===== src/rtl/fifo_pkg.sv =====
// ----------------------------------------------------------------------------
// fifo_pkg
//   Shared constants and helpers for the synchronous FIFO slice.
//   - clog2      : ceiling log2, usable in constant expressions
//   - cnt_w      : width of the occupancy counter (must be able to hold DEPTH)
//   - is_pow2    : power-of-two test for the depth parameter
//   - params_ok  : legality of the full parameter set, checked at elaboration
//   No ports (package).
// ----------------------------------------------------------------------------
package fifo_pkg;

    function automatic int clog2(input int value);
        int result;
        result = 0;
        for (int i = 0; i < 31; i++) begin
            if ((1 << i) < value) begin
                result = i + 1;
            end
        end
        return result;
    endfunction

    // The counter needs one bit more than the pointers so that "full"
    // (count == DEPTH) is distinguishable from "empty" (count == 0).
    function automatic int cnt_w(input int depth);
        return clog2(depth) + 1;
    endfunction

    function automatic bit is_pow2(input int value);
        return (value > 0) && ((value & (value - 1)) == 0);
    endfunction

    function automatic bit params_ok(input int data_w, input int depth,
                                     input int af_level, input int ae_level);
        return (data_w >= 1) && is_pow2(depth) && (depth >= 4) &&
               (af_level >= 1) && (af_level <= depth - 1) &&
               (ae_level >= 1) && (ae_level <= depth - 1);
    endfunction

endpackage : fifo_pkg


===== src/rtl/fifo_sync_param_if.sv =====
// ----------------------------------------------------------------------------
// fifo_sync_param_if
//   Bundles the producer/consumer side of the FIFO.
//   master : the user side (drives buf_in, wr_en, rd_en; observes status)
//   slave  : the FIFO itself
//   Signals:
//     buf_in        write data                 wr_en      write request
//     rd_en         read request / pop         buf_out    read data
//     buf_empty     no entries stored          buf_full   DEPTH entries stored
//     almost_empty  count <= AE_LEVEL          almost_full count >= AF_LEVEL
//     fifo_counter  entries stored             overflow / underflow error pulses
//   Handshake: a write is taken on a rising edge when wr_en is high and the
//   FIFO is not full, or is full but a read is taken on the same edge; a read
//   is taken when rd_en is high and the FIFO is not empty. Rejected requests
//   leave state untouched and raise overflow/underflow for the next cycle.
// ----------------------------------------------------------------------------
interface fifo_sync_param_if
    import fifo_pkg::*;
#(
    parameter int DATA_W = 8,
    parameter int DEPTH  = 64
);
    localparam int CNT_W = cnt_w(DEPTH);

    logic [DATA_W-1:0] buf_in;
    logic              wr_en;
    logic              rd_en;
    logic [DATA_W-1:0] buf_out;
    logic              buf_empty;
    logic              buf_full;
    logic              almost_empty;
    logic              almost_full;
    logic [CNT_W-1:0]  fifo_counter;
    logic              overflow;
    logic              underflow;

    modport master (
        output buf_in, wr_en, rd_en,
        input  buf_out, buf_empty, buf_full, almost_empty, almost_full,
               fifo_counter, overflow, underflow
    );

    modport slave (
        input  buf_in, wr_en, rd_en,
        output buf_out, buf_empty, buf_full, almost_empty, almost_full,
               fifo_counter, overflow, underflow
    );

endinterface : fifo_sync_param_if


===== src/rtl/fifo_mem_dp.sv =====
// ----------------------------------------------------------------------------
// fifo_mem_dp
//   Simple dual-port storage: one synchronous write port, one asynchronous
//   read port, DATA_W x DEPTH. Contents are deliberately not reset.
//   Ports:
//     clk      in   write clock
//     we_i     in   write enable
//     waddr_i  in   write address
//     wdata_i  in   write data
//     raddr_i  in   read address
//     rdata_o  out  read data (combinational from raddr_i)
// ----------------------------------------------------------------------------
module fifo_mem_dp
    import fifo_pkg::*;
#(
    parameter int DATA_W = 8,
    parameter int DEPTH  = 64,
    localparam int ADDR_W = clog2(DEPTH)
) (
    input  logic              clk,
    input  logic              we_i,
    input  logic [ADDR_W-1:0] waddr_i,
    input  logic [DATA_W-1:0] wdata_i,
    input  logic [ADDR_W-1:0] raddr_i,
    output logic [DATA_W-1:0] rdata_o
);

    logic [DATA_W-1:0] mem_q [DEPTH];

    always_ff @(posedge clk) begin
        if (we_i) begin
            mem_q[waddr_i] <= wdata_i;
        end
    end

    assign rdata_o = mem_q[raddr_i];

endmodule : fifo_mem_dp


===== src/rtl/fifo_sync_param.sv =====
// ----------------------------------------------------------------------------
// fifo_sync_param
//   Parametrised single-clock FIFO with same-cycle read+write, programmable
//   almost-full/almost-empty thresholds, overflow/underflow pulses and an
//   optional first-word-fall-through read mode.
//   Ports:
//     clk   in      rising-edge clock
//     rst   in      asynchronous, active-high reset
//     bus   slave   fifo_sync_param_if (data, requests, flags, count, errors)
//   All flags are registered from the next-state count, so they change on the
//   same edge as fifo_counter.
// ----------------------------------------------------------------------------
module fifo_sync_param
    import fifo_pkg::*;
#(
    parameter int DATA_W   = 8,
    parameter int DEPTH    = 64,
    parameter int AF_LEVEL = 56,
    parameter int AE_LEVEL = 8,
    parameter int FWFT     = 0
) (
    input  logic              clk,
    input  logic              rst,
    fifo_sync_param_if.slave  bus
);

    localparam int ADDR_W = clog2(DEPTH);
    localparam int CNT_W  = cnt_w(DEPTH);

    if (!params_ok(DATA_W, DEPTH, AF_LEVEL, AE_LEVEL)) begin : g_bad_params
        $error("fifo_sync_param: illegal DATA_W/DEPTH/AF_LEVEL/AE_LEVEL combination");
    end

    logic [ADDR_W-1:0] wr_ptr_q, wr_ptr_d;
    logic [ADDR_W-1:0] rd_ptr_q, rd_ptr_d;
    logic [CNT_W-1:0]  count_q, count_d;
    logic              empty_q, empty_d;
    logic              full_q, full_d;
    logic              aempty_q, aempty_d;
    logic              afull_q, afull_d;
    logic              overflow_q, overflow_d;
    logic              underflow_q, underflow_d;

    logic              rd_acc;
    logic              wr_acc;
    logic [DATA_W-1:0] rd_data;

    // A full FIFO still takes a write when a read frees a slot on the same edge.
    assign rd_acc = bus.rd_en & ~empty_q;
    assign wr_acc = bus.wr_en & (~full_q | rd_acc);

    always_comb begin
        wr_ptr_d    = wr_acc ? wr_ptr_q + ADDR_W'(1) : wr_ptr_q;
        rd_ptr_d    = rd_acc ? rd_ptr_q + ADDR_W'(1) : rd_ptr_q;
        count_d     = count_q + CNT_W'(wr_acc) - CNT_W'(rd_acc);
        empty_d     = (count_d == '0);
        full_d      = (count_d == CNT_W'(DEPTH));
        aempty_d    = (count_d <= CNT_W'(AE_LEVEL));
        afull_d     = (count_d >= CNT_W'(AF_LEVEL));
        overflow_d  = bus.wr_en & ~wr_acc;
        underflow_d = bus.rd_en & empty_q;
    end

    always_ff @(posedge clk or posedge rst) begin
        if (rst) begin
            wr_ptr_q    <= '0;
            rd_ptr_q    <= '0;
            count_q     <= '0;
            empty_q     <= 1'b1;
            full_q      <= 1'b0;
            aempty_q    <= 1'b1;
            afull_q     <= 1'b0;
            overflow_q  <= 1'b0;
            underflow_q <= 1'b0;
        end else begin
            wr_ptr_q    <= wr_ptr_d;
            rd_ptr_q    <= rd_ptr_d;
            count_q     <= count_d;
            empty_q     <= empty_d;
            full_q      <= full_d;
            aempty_q    <= aempty_d;
            afull_q     <= afull_d;
            overflow_q  <= overflow_d;
            underflow_q <= underflow_d;
        end
    end

    fifo_mem_dp #(
        .DATA_W (DATA_W),
        .DEPTH  (DEPTH)
    ) u_mem (
        .clk     (clk),
        .we_i    (wr_acc),
        .waddr_i (wr_ptr_q),
        .wdata_i (bus.buf_in),
        .raddr_i (rd_ptr_q),
        .rdata_o (rd_data)
    );

    if (FWFT != 0) begin : g_fwft
        // Head word is shown directly; forced to zero while empty so the
        // output is stable and matches the reset value.
        assign bus.buf_out = empty_q ? '0 : rd_data;
    end else begin : g_std
        logic [DATA_W-1:0] dout_q;

        // When full with a simultaneous write, wr_ptr == rd_ptr; the async
        // read still returns the pre-edge word, so the popped data is correct.
        always_ff @(posedge clk or posedge rst) begin
            if (rst) begin
                dout_q <= '0;
            end else if (rd_acc) begin
                dout_q <= rd_data;
            end
        end

        assign bus.buf_out = dout_q;
    end

    assign bus.buf_empty    = empty_q;
    assign bus.buf_full     = full_q;
    assign bus.almost_empty = aempty_q;
    assign bus.almost_full  = afull_q;
    assign bus.fifo_counter = count_q;
    assign bus.overflow     = overflow_q;
    assign bus.underflow    = underflow_q;

endmodule : fifo_sync_param


===== src/flat_wrapper.sv =====
// flat-port wrapper written by rule: the top's interface ports become plain ports
module fifo_sync_param_flat import fifo_pkg::*;
#(
    parameter int DATA_W   = 8,
    parameter int DEPTH    = 64,
    parameter int AF_LEVEL = 56,
    parameter int AE_LEVEL = 8,
    parameter int FWFT     = 0
)
  (clk, rst, bus_buf_in, bus_wr_en, bus_rd_en, bus_buf_out, bus_buf_empty, bus_buf_full, bus_almost_empty, bus_almost_full, bus_fifo_counter, bus_overflow, bus_underflow);
  fifo_sync_param_if #(.DATA_W(DATA_W), .DEPTH(DEPTH)) bus_i ();
  input  logic clk;
  input  logic rst;
  input wire logic [$bits(bus_i.buf_in)-1:0] bus_buf_in;
  input wire logic [$bits(bus_i.wr_en)-1:0] bus_wr_en;
  input wire logic [$bits(bus_i.rd_en)-1:0] bus_rd_en;
  output wire logic [$bits(bus_i.buf_out)-1:0] bus_buf_out;
  output wire logic [$bits(bus_i.buf_empty)-1:0] bus_buf_empty;
  output wire logic [$bits(bus_i.buf_full)-1:0] bus_buf_full;
  output wire logic [$bits(bus_i.almost_empty)-1:0] bus_almost_empty;
  output wire logic [$bits(bus_i.almost_full)-1:0] bus_almost_full;
  output wire logic [$bits(bus_i.fifo_counter)-1:0] bus_fifo_counter;
  output wire logic [$bits(bus_i.overflow)-1:0] bus_overflow;
  output wire logic [$bits(bus_i.underflow)-1:0] bus_underflow;
  assign bus_i.buf_in = bus_buf_in;
  assign bus_i.wr_en = bus_wr_en;
  assign bus_i.rd_en = bus_rd_en;
  assign bus_buf_out = bus_i.buf_out;
  assign bus_buf_empty = bus_i.buf_empty;
  assign bus_buf_full = bus_i.buf_full;
  assign bus_almost_empty = bus_i.almost_empty;
  assign bus_almost_full = bus_i.almost_full;
  assign bus_fifo_counter = bus_i.fifo_counter;
  assign bus_overflow = bus_i.overflow;
  assign bus_underflow = bus_i.underflow;
  fifo_sync_param #(.DATA_W(DATA_W), .DEPTH(DEPTH), .AF_LEVEL(AF_LEVEL), .AE_LEVEL(AE_LEVEL), .FWFT(FWFT)) u_core (.clk(clk), .rst(rst), .bus(bus_i));
endmodule

===== config.mk =====
export PLATFORM = ihp-sg13g2
export DESIGN_NAME = fifo_sync_param_flat
export DESIGN_NICKNAME = d
export VERILOG_FILES = /design/src/rtl/fifo_pkg.sv /design/src/rtl/fifo_sync_param_if.sv /design/src/rtl/fifo_mem_dp.sv /design/src/rtl/fifo_sync_param.sv /design/src/flat_wrapper.sv
export SDC_FILE = /design/constraint.sdc
export NUM_CORES = 1
export LEC_CHECK = 0
export ABC_AREA = 0
export BUFFER_PORTS_ARGS = -buffer_cell sg13g2_buf_4
export CORE_MARGIN = 20
export CORE_UTILIZATION = 26
export CTS_CLUSTER_SIZE = 7
export DETAILED_ROUTE_END_ITERATION = 6
export SYNTH_ARGS = -nofsm -noshare
export SYNTH_HDL_FRONTEND = slang
export SYNTH_SLANG_ARGS = --single-unit
export TNS_END_PERCENT = 5

===== constraint.sdc =====
create_clock -name clk -period 1.34 [get_ports clk]
set_input_delay 0.067 -clock clk [delete_from_list [all_inputs] [get_ports clk]]
set_output_delay 0.067 -clock clk [all_outputs]
set_load 0.02 [all_outputs]

==> results_dict.tcl, run 1 <==
set metrics [dict create \
    status "complete, but fails checks" \
    violations "max-fanout violations, negative setup slack" \
    synth_cell_types 37 \
    grt_setup_unrepaired "yes" \
    reg2reg_to "u_core.bus.buf_out[5]" \
    area_growth_pct 25.0 \
    die_w_um 467 \
    synth.yosys.seq_area_share_pct 56.4 \
    start_kind "register" \
    rrSetupSlack_ns -0.11 \
    multi_input_comb_area_um2 18100 \
    min_to "u_core.bus.underflow" \
    pre_cts_slack_ns -0.507 \
    core_area_um2 180000 \
    ff2ff_path_depth 10 \
    drtIter0Drc 576 \
    wl_metal3_um 43900 \
    p_int_uw 52100 \
    ys_warn_count 1 \
    grt_first_pass_wirelength_um 135000 \
    diodes 0 \
    metal2Wirelength_um 46700 \
    register_area_um2 26700 \
    power_uw 66200 \
    nFillCells 11100 \
    grt_pass1_vias 17000 \
    drv_slew 0 \
    drv_fanout 1 \
    vias 15400 \
    syn_area_um2 47300 \
    globalplace.congestion 0.467 \
    grt_antenna_before_repair 0 \
    vias_per_cell 5.93 \
    drt-total-wl_um 91800 \
    drt_first_pass_iters 5 \
    r2r-start "u_core.rd_ptr_q[0]" \
    layout.nets 2615 \
    timing.slew.headroom_pct 87.6 \
    timing.final.crit_share_pct 109 \
    hp-class "in2reg" \
    wl_per_cell_um 35.3 \
    crit_path_end_kind "register" \
    dr_wl_metal4_um 1190 \
    holdPathStages 3 \
    fmax_mhz 688 \
    port_buffers 32 \
    cts-root-buf "buf_16" \
    drtAntennaViolNets 0 \
    htreeDepth 4 \
    min_from "bus_rd_en" \
    cts.sinks 545 \
    powerDensity_nw_per_um2 1120 \
    clk_latency_ns 0.35 \
    comb_power_share_pct 27.7 \
    fin_skew_ns 0.0153 \
    synthCells 1770 \
    initial_core_util_pct 26.2 \
    worstPathMaxFanout 8 \
    dp_hpwl_um 67400 \
    layout-drive-gt1-share_pct 15.4 \
    min_period_ns 1.45 \
    p_leak_uw 8.05 \
    worstSetupPathType "reg2reg" \
    setup_ws_ns -0.114 \
    switching_power_uw 14100 \
    worst_pin_slew_ns 0.311 \
    cts_tree "built" \
    rows 112 \
    maxCapViolCount 0 \
    hold_viol_final 0 \
    cp_common_cell "buf_16" \
    drc 0 \
    die_height_um 467 \
    tapCellCount 0 \
    peakVddDrop_mv 28.9 \
    ys_ff_latch 545 \
    cp_slowest_stage_delay_ns 0.29 \
    cts_buffer_depth 3 \
    gr-total-overflow 0 \
    grt_max_degree 17 \
    required_ns 1.55 \
    synth.avg_cell_area_um2 26.8 \
    cp.arrival_ns 1.66 \
    dieArea_um2 218000 \
    cts_buffers 95 \
    p_clk_share_pct 23.6 \
    grtUsageTotal_pct 5.50 \
    ys.flop_type "dfrbpq_1" \
    finalSetupViolCount 60 \
    seqPwrFrac_pct 48.7 \
    cp_slowest_cell "nand4_1" \
    p_sw_share_pct 21.3 \
    ioPinCount 33 \
    path_cells "buf_16 > buf_16 > buf_16 > buf_16 > buf_1 > buf_1 > mux4_1 > nand2_1 > nand4_1 > nand3_1" \
    clk_pin_slew_ns 0.02 \
]
sequential cells by signal, summed over array words and instances (netlist names):
register                 cells
u_core.bus.almost_full       1
u_core.wr_ptr_q              6
u_core.bus.buf_full          1
u_core.u_mem.mem_q         512
u_core.bus.overflow          1
u_core.bus.buf_empty         1
u_core.bus.underflow         1
u_core.rd_ptr_q              6
u_core.bus.buf_out           8
u_core.bus.almost_empty      1
u_core.bus.fifo_counter      7
worst max-delay path: cells and delay by family, from the launching register on:
| kind | cells | cell delay [ns] |
|---|---|---|
| buf+inv | 6 | 0.52 |
| simple gates | 3 | 0.44 |
| flops | 1 | 0.22 |
| mux | 1 | 0.15 |
cell families (layout without fill, tap and decap cells):
kind of cell	after synthesis	after routing	share of synthesized area, %
AOI/OAI and AO/OA	55	55	1.16
xor gates and xnor gates	20	20	0.613
buffers and inverters	221	544	5.74
DFF	545	545	56.4
muxes	674	674	31.3
other	1	512	0.0153
and+or+nand+nor	254	254	4.77
cells in the mapped netlist (15+ instances only):
master	instances	area, um2
dfrbpq_1	545	26700
mux2_1	544	9870
mux4_1	130	4950
buf_1	74	537
buf_4	72	1050
nand2_1	66	479
nor2_1	49	356
buf_8	33	778
o21ai_1	29	263
buf_2	24	218
nor2_2	23	250
nand2b_1	22	200
nand3_1	20	181
inv_1	15	81.6
layout by cell type, fill, tap and decap left out, types with 29 or more instances in the layout:
| cell | synthesis | final |
|---|---|---|
| o21ai_1 | 29 | 29 |
| nor2_2 | 23 | 33 |
| buf_2 | 24 | 47 |
| nor2_1 | 49 | 39 |
| mux4_1 | 130 | 130 |
| buf_4 | 72 | 60 |
| dfrbpq_1 | 545 | 541 |
| nand2_1 | 66 | 52 |
| buf_1 | 74 | 188 |
| buf_8 | 33 | 103 |
| buf_16 | 1 | 117 |
| mux2_1 | 544 | 541 |
| tiehi | 1 | 512 |
power groups by stage:
stage / Combinational [uW] / Sequential (uW) / Clock (uW)
3_5_place_dp: 17000 / 32400 / 0
4_1_cts: 18000 / 32300 / 15800
2_1_floorplan: 12400 / 31600 / 0
3_3_place_gp: 16900 / 32400 / 0
6_report: 18400 / 32200 / 15700
5_1_grt: 19500 / 32700 / 16400
how the worst max path moves through the flow:
stage                               start                     to  slack [ns]  cells past startpoint
5_1_grt                u_core.rd_ptr_q[2]  u_core.bus.buf_out[6]       -0.22                     10
6_report               u_core.rd_ptr_q[0]  u_core.bus.buf_out[5]       -0.11                     10
4_1_cts                u_core.rd_ptr_q[0]  u_core.bus.buf_out[6]       -0.09                      8
3_3_place_gp           u_core.rd_ptr_q[2]  u_core.bus.buf_out[7]       -0.25                      8
3_5_place_dp           u_core.rd_ptr_q[0]  u_core.bus.buf_out[0]       -0.51                     11
2_1_floorplan  u_core.bus.fifo_counter[0]    u_core.bus.buf_full        0.03                      8
layout make-up:
| type | instances | area share, % |
|---|---|---|
| timing repair buffer | 429 | 10.4 |
| sequential | 545 | 45.1 |
| clock inverter | 1 | 0.00920 |
| clock buffer | 97 | 7.43 |
| multi-input combinational | 1003 | 30.5 |
| inverter | 17 | 0.193 |
| tie | 512 | 6.28 |
per-layer routing:
layer	GRT usage [%]	share of wire, %	vias up
Metal5	0	0.065	-
Metal4	0.0133	1.3	8
Metal3	9.78	48	177
Metal2	12.4	51	7143
Metal1	-	-	8120
timing repair:
item | CTS | global route
setup buffers | 12 | 20
pin swaps | 20 | 21
hold endpoints to repair | 19 | 9
setup endpoints to repair | 261 | 484
resized for setup | 59 | 58
hold buffers | 9 | 2
metrics by stage:
step,cells,hold WS (ns),cell area (um2),utilization [%],TNS [ns]
after floorplan,2281,0.227,51100,-,0
after global placement,2461,0.250,53400,29.6,-7.90
after detailed placement,2464,0.250,53400,29.6,-12.44
after CTS,2582,0.0458,58700,32.5,-3.07
after global routing,2604,0.158,59200,32.8,-29.49
final,2604,0.285,59200,32.8,-2.47
(Power assumes the default switching activity.)
==> run 2: changes to the inputs <==
--- a/config.mk
+++ b/config.mk
@@ -7,7 +7,7 @@
 export LEC_CHECK = 0
 export ABC_AREA = 0
 export BUFFER_PORTS_ARGS = -buffer_cell sg13g2_buf_4
-export CORE_MARGIN = 20
+export CORE_MARGIN = 22
 export CORE_UTILIZATION = 26
 export CTS_CLUSTER_SIZE = 7
 export DETAILED_ROUTE_END_ITERATION = 6
==> constraint.sdc (replaced) <==
create_clock -name clk -period 1.69 [get_ports clk]
set_input_delay 0.0845 -clock clk [delete_from_list [all_inputs] [get_ports clk]]
set_output_delay 0.0845 -clock clk [all_outputs]
set_load 0.02 [all_outputs]
==> run 2 against run 1 <==
  * The flow finishes with violations (max-fanout violations)
  * Critical endpoint is now u_core.bus.buf_out[2]
  * Design area down 5.1%
  * Die area up 1.7%
  * Global-route usage down 0.30 points
==> results_dict.tcl, run 2 (synthesis results as in run 1) <==
set metrics [dict create \
    status "complete, but fails checks" \
    violations "max-fanout violations" \
    dr_wl_metal4_um 1200 \
    fin_util_pct 31.1 \
    crit_path_end "u_core.bus.buf_out[2]" \
    vias 15100 \
    ff2ff_path_depth 8 \
    dieArea_um2 222000 \
    register_area_um2 26700 \
    fmax_mhz 632 \
    worstSetupPathType "reg2reg" \
    nFillCells 11300 \
    drt_first_pass_iters 4 \
    globalplace.congestion 0.471 \
    rows 112 \
    clk_latency_ns 0.34 \
    min_period_ns 1.58 \
    grt_setup_unrepaired "yes" \
    dp_hpwl_um 65700 \
    multi_input_comb_area_um2 17900 \
    cts_buffer_depth 3 \
    worst_pin_slew_ns 0.351 \
    vias_per_cell 6.05 \
    tapCellCount 0 \
    maxCapViolCount 0 \
    drtIter0Drc 776 \
    final_cell_mix "mux2_1 (544), dfrbpq_1 (544), tiehi (512)" \
    cts.sinks 545 \
    r2r-start "u_core.rd_ptr_q[1]" \
    holdPathStages 2 \
    layout.cells.non_filler 2496 \
    die_w_um 471 \
    cts_tree "built" \
    area_growth_pct 18.6 \
    start_kind "register" \
    cp.arrival_ns 1.77 \
    hold_viol_final 0 \
    port_buffers 32 \
    clk_pin_slew_ns 0.02 \
    place_inst 2390 \
    powerDensity_nw_per_um2 901 \
    grt_first_pass_wirelength_um 131000 \
    grt_max_degree 17 \
    drv_slew 0 \
    max_flop_register "u_core.u_mem.mem_q" \
    htreeDepth 4 \
    crit_path_end_kind "register" \
    gr-total-overflow 0 \
    grtUsageTotal_pct 5.20 \
    worstPathMaxFanout 7 \
    die_height_um 471 \
    startpoint "u_core.rd_ptr_q[1]" \
    drc 0 \
    fin_skew_ns 0.00662 \
    wl_per_cell_um 35.7 \
    timing.final.crit_share_pct 93.6 \
    required_ns 1.88 \
    layout-drive-gt1-share_pct 11.7 \
    wl_metal3_um 40400 \
    initial_core_util_pct 26.2 \
    largest_register_ffs 512 \
    metal2Wirelength_um 47300 \
    timing.slew.headroom_pct 86.0 \
    diodes 0 \
    peakVddDrop_mv 24.0 \
    drtAntennaViolNets 0 \
    drt-total-wl_um 89000 \
    hp-class "in2reg" \
    core_area_um2 180000 \
    reg2reg_to "u_core.bus.buf_out[2]" \
    p_leak_uw 8.16 \
    rrSetupSlack_ns 0.11 \
    grt_antenna_before_repair 0 \
    ioPinCount 33 \
    cts-root-buf "buf_16" \
    finalSetupViolCount 0 \
    grt_pass1_vias 16500 \
    layout.nets 2507 \
    drv_fanout 1 \
    cts_buffers 95 \
]
-- run 2: cell types whose count changed in the layout (fill, tap and decap cells not counted), sizes merged --
cell         change
buf            -105
dlygate4sd3      -3
-- run 2: per-stage QoR --
step	hold WS [ns]	worst slack (ns)	TNS [ns]	power, uW	cell area, um2
after floorplan	0.244	0.378	0	34800	51100
after global routing	0.00988	-0.0157	-0.0382	52400	56200
after detailed placement	0.275	-0.312	-0.766	38400	51500
after global placement	0.274	0.0599	0	38200	51500
after CTS	0.00397	0.0457	0	50800	56100
final	0.0191	0.108	0	50600	56200
-- run 2: metal layers --
layer / global-route usage, % / vias to the layer above / share of wire (%)
Metal1: - / 7886 / -
Metal2: 12.5 / 7039 / 53
Metal3: 8.62 / 162 / 45
Metal4: 0.0206 / 2 / 1.3
Metal5: 0 / - / 0.024
-- run 2: cell type report --
| class | instances | share of cell area [%] |
|---|---|---|
| repair buffers | 321 | 5.89 |
| clock buffers | 97 | 7.83 |
| inverters | 17 | 0.171 |
| flip-flops and latches | 545 | 47.5 |
| multi-input cells | 1003 | 31.9 |
| tie cells | 512 | 6.62 |
| clock inverters | 1 | 0.00969 |
-- run 2: worst min path at each step --
stage	slack, ns	start	end
after floorplan	0.24	bus_rd_en	u_core.bus.underflow
after global placement	0.27	bus_rd_en	u_core.bus.underflow
after detailed placement	0.28	bus_rd_en	u_core.bus.underflow
after CTS	0.004	bus_buf_in[1]	u_core.u_mem.mem_q[24][1]
after global routing	0.01	bus_buf_in[1]	u_core.u_mem.mem_q[4][1]
final	0.02	bus_buf_in[1]	u_core.u_mem.mem_q[4][1]
-- run 2: power breakdown --
group / internal (uW) / switching, uW
combinational: 7630 / 5030
clock: 8330 / 4030
sequential: 23900 / 1700
-- run 2: critical path, stage by stage, from the launching register on --
cell and delay (ns):
dfrbpq_1 0.23, buf_4 0.17, buf_1 0.22, mux4_1 0.20, mux2_1 0.18, nand2_1 0.07
nand3_1 0.12, o21ai_1 0.13, a221oi_1 0.12
-- run 2: what timing repair did --
action | CTS | global route
hold buffers | 8 | 0
setup buffers | 0 | 0
endpoints found under the setup margin | 3 | 129
hold endpoints to repair | 15 | 0
resized for setup | 3 | 20
pin swaps | 0 | 3
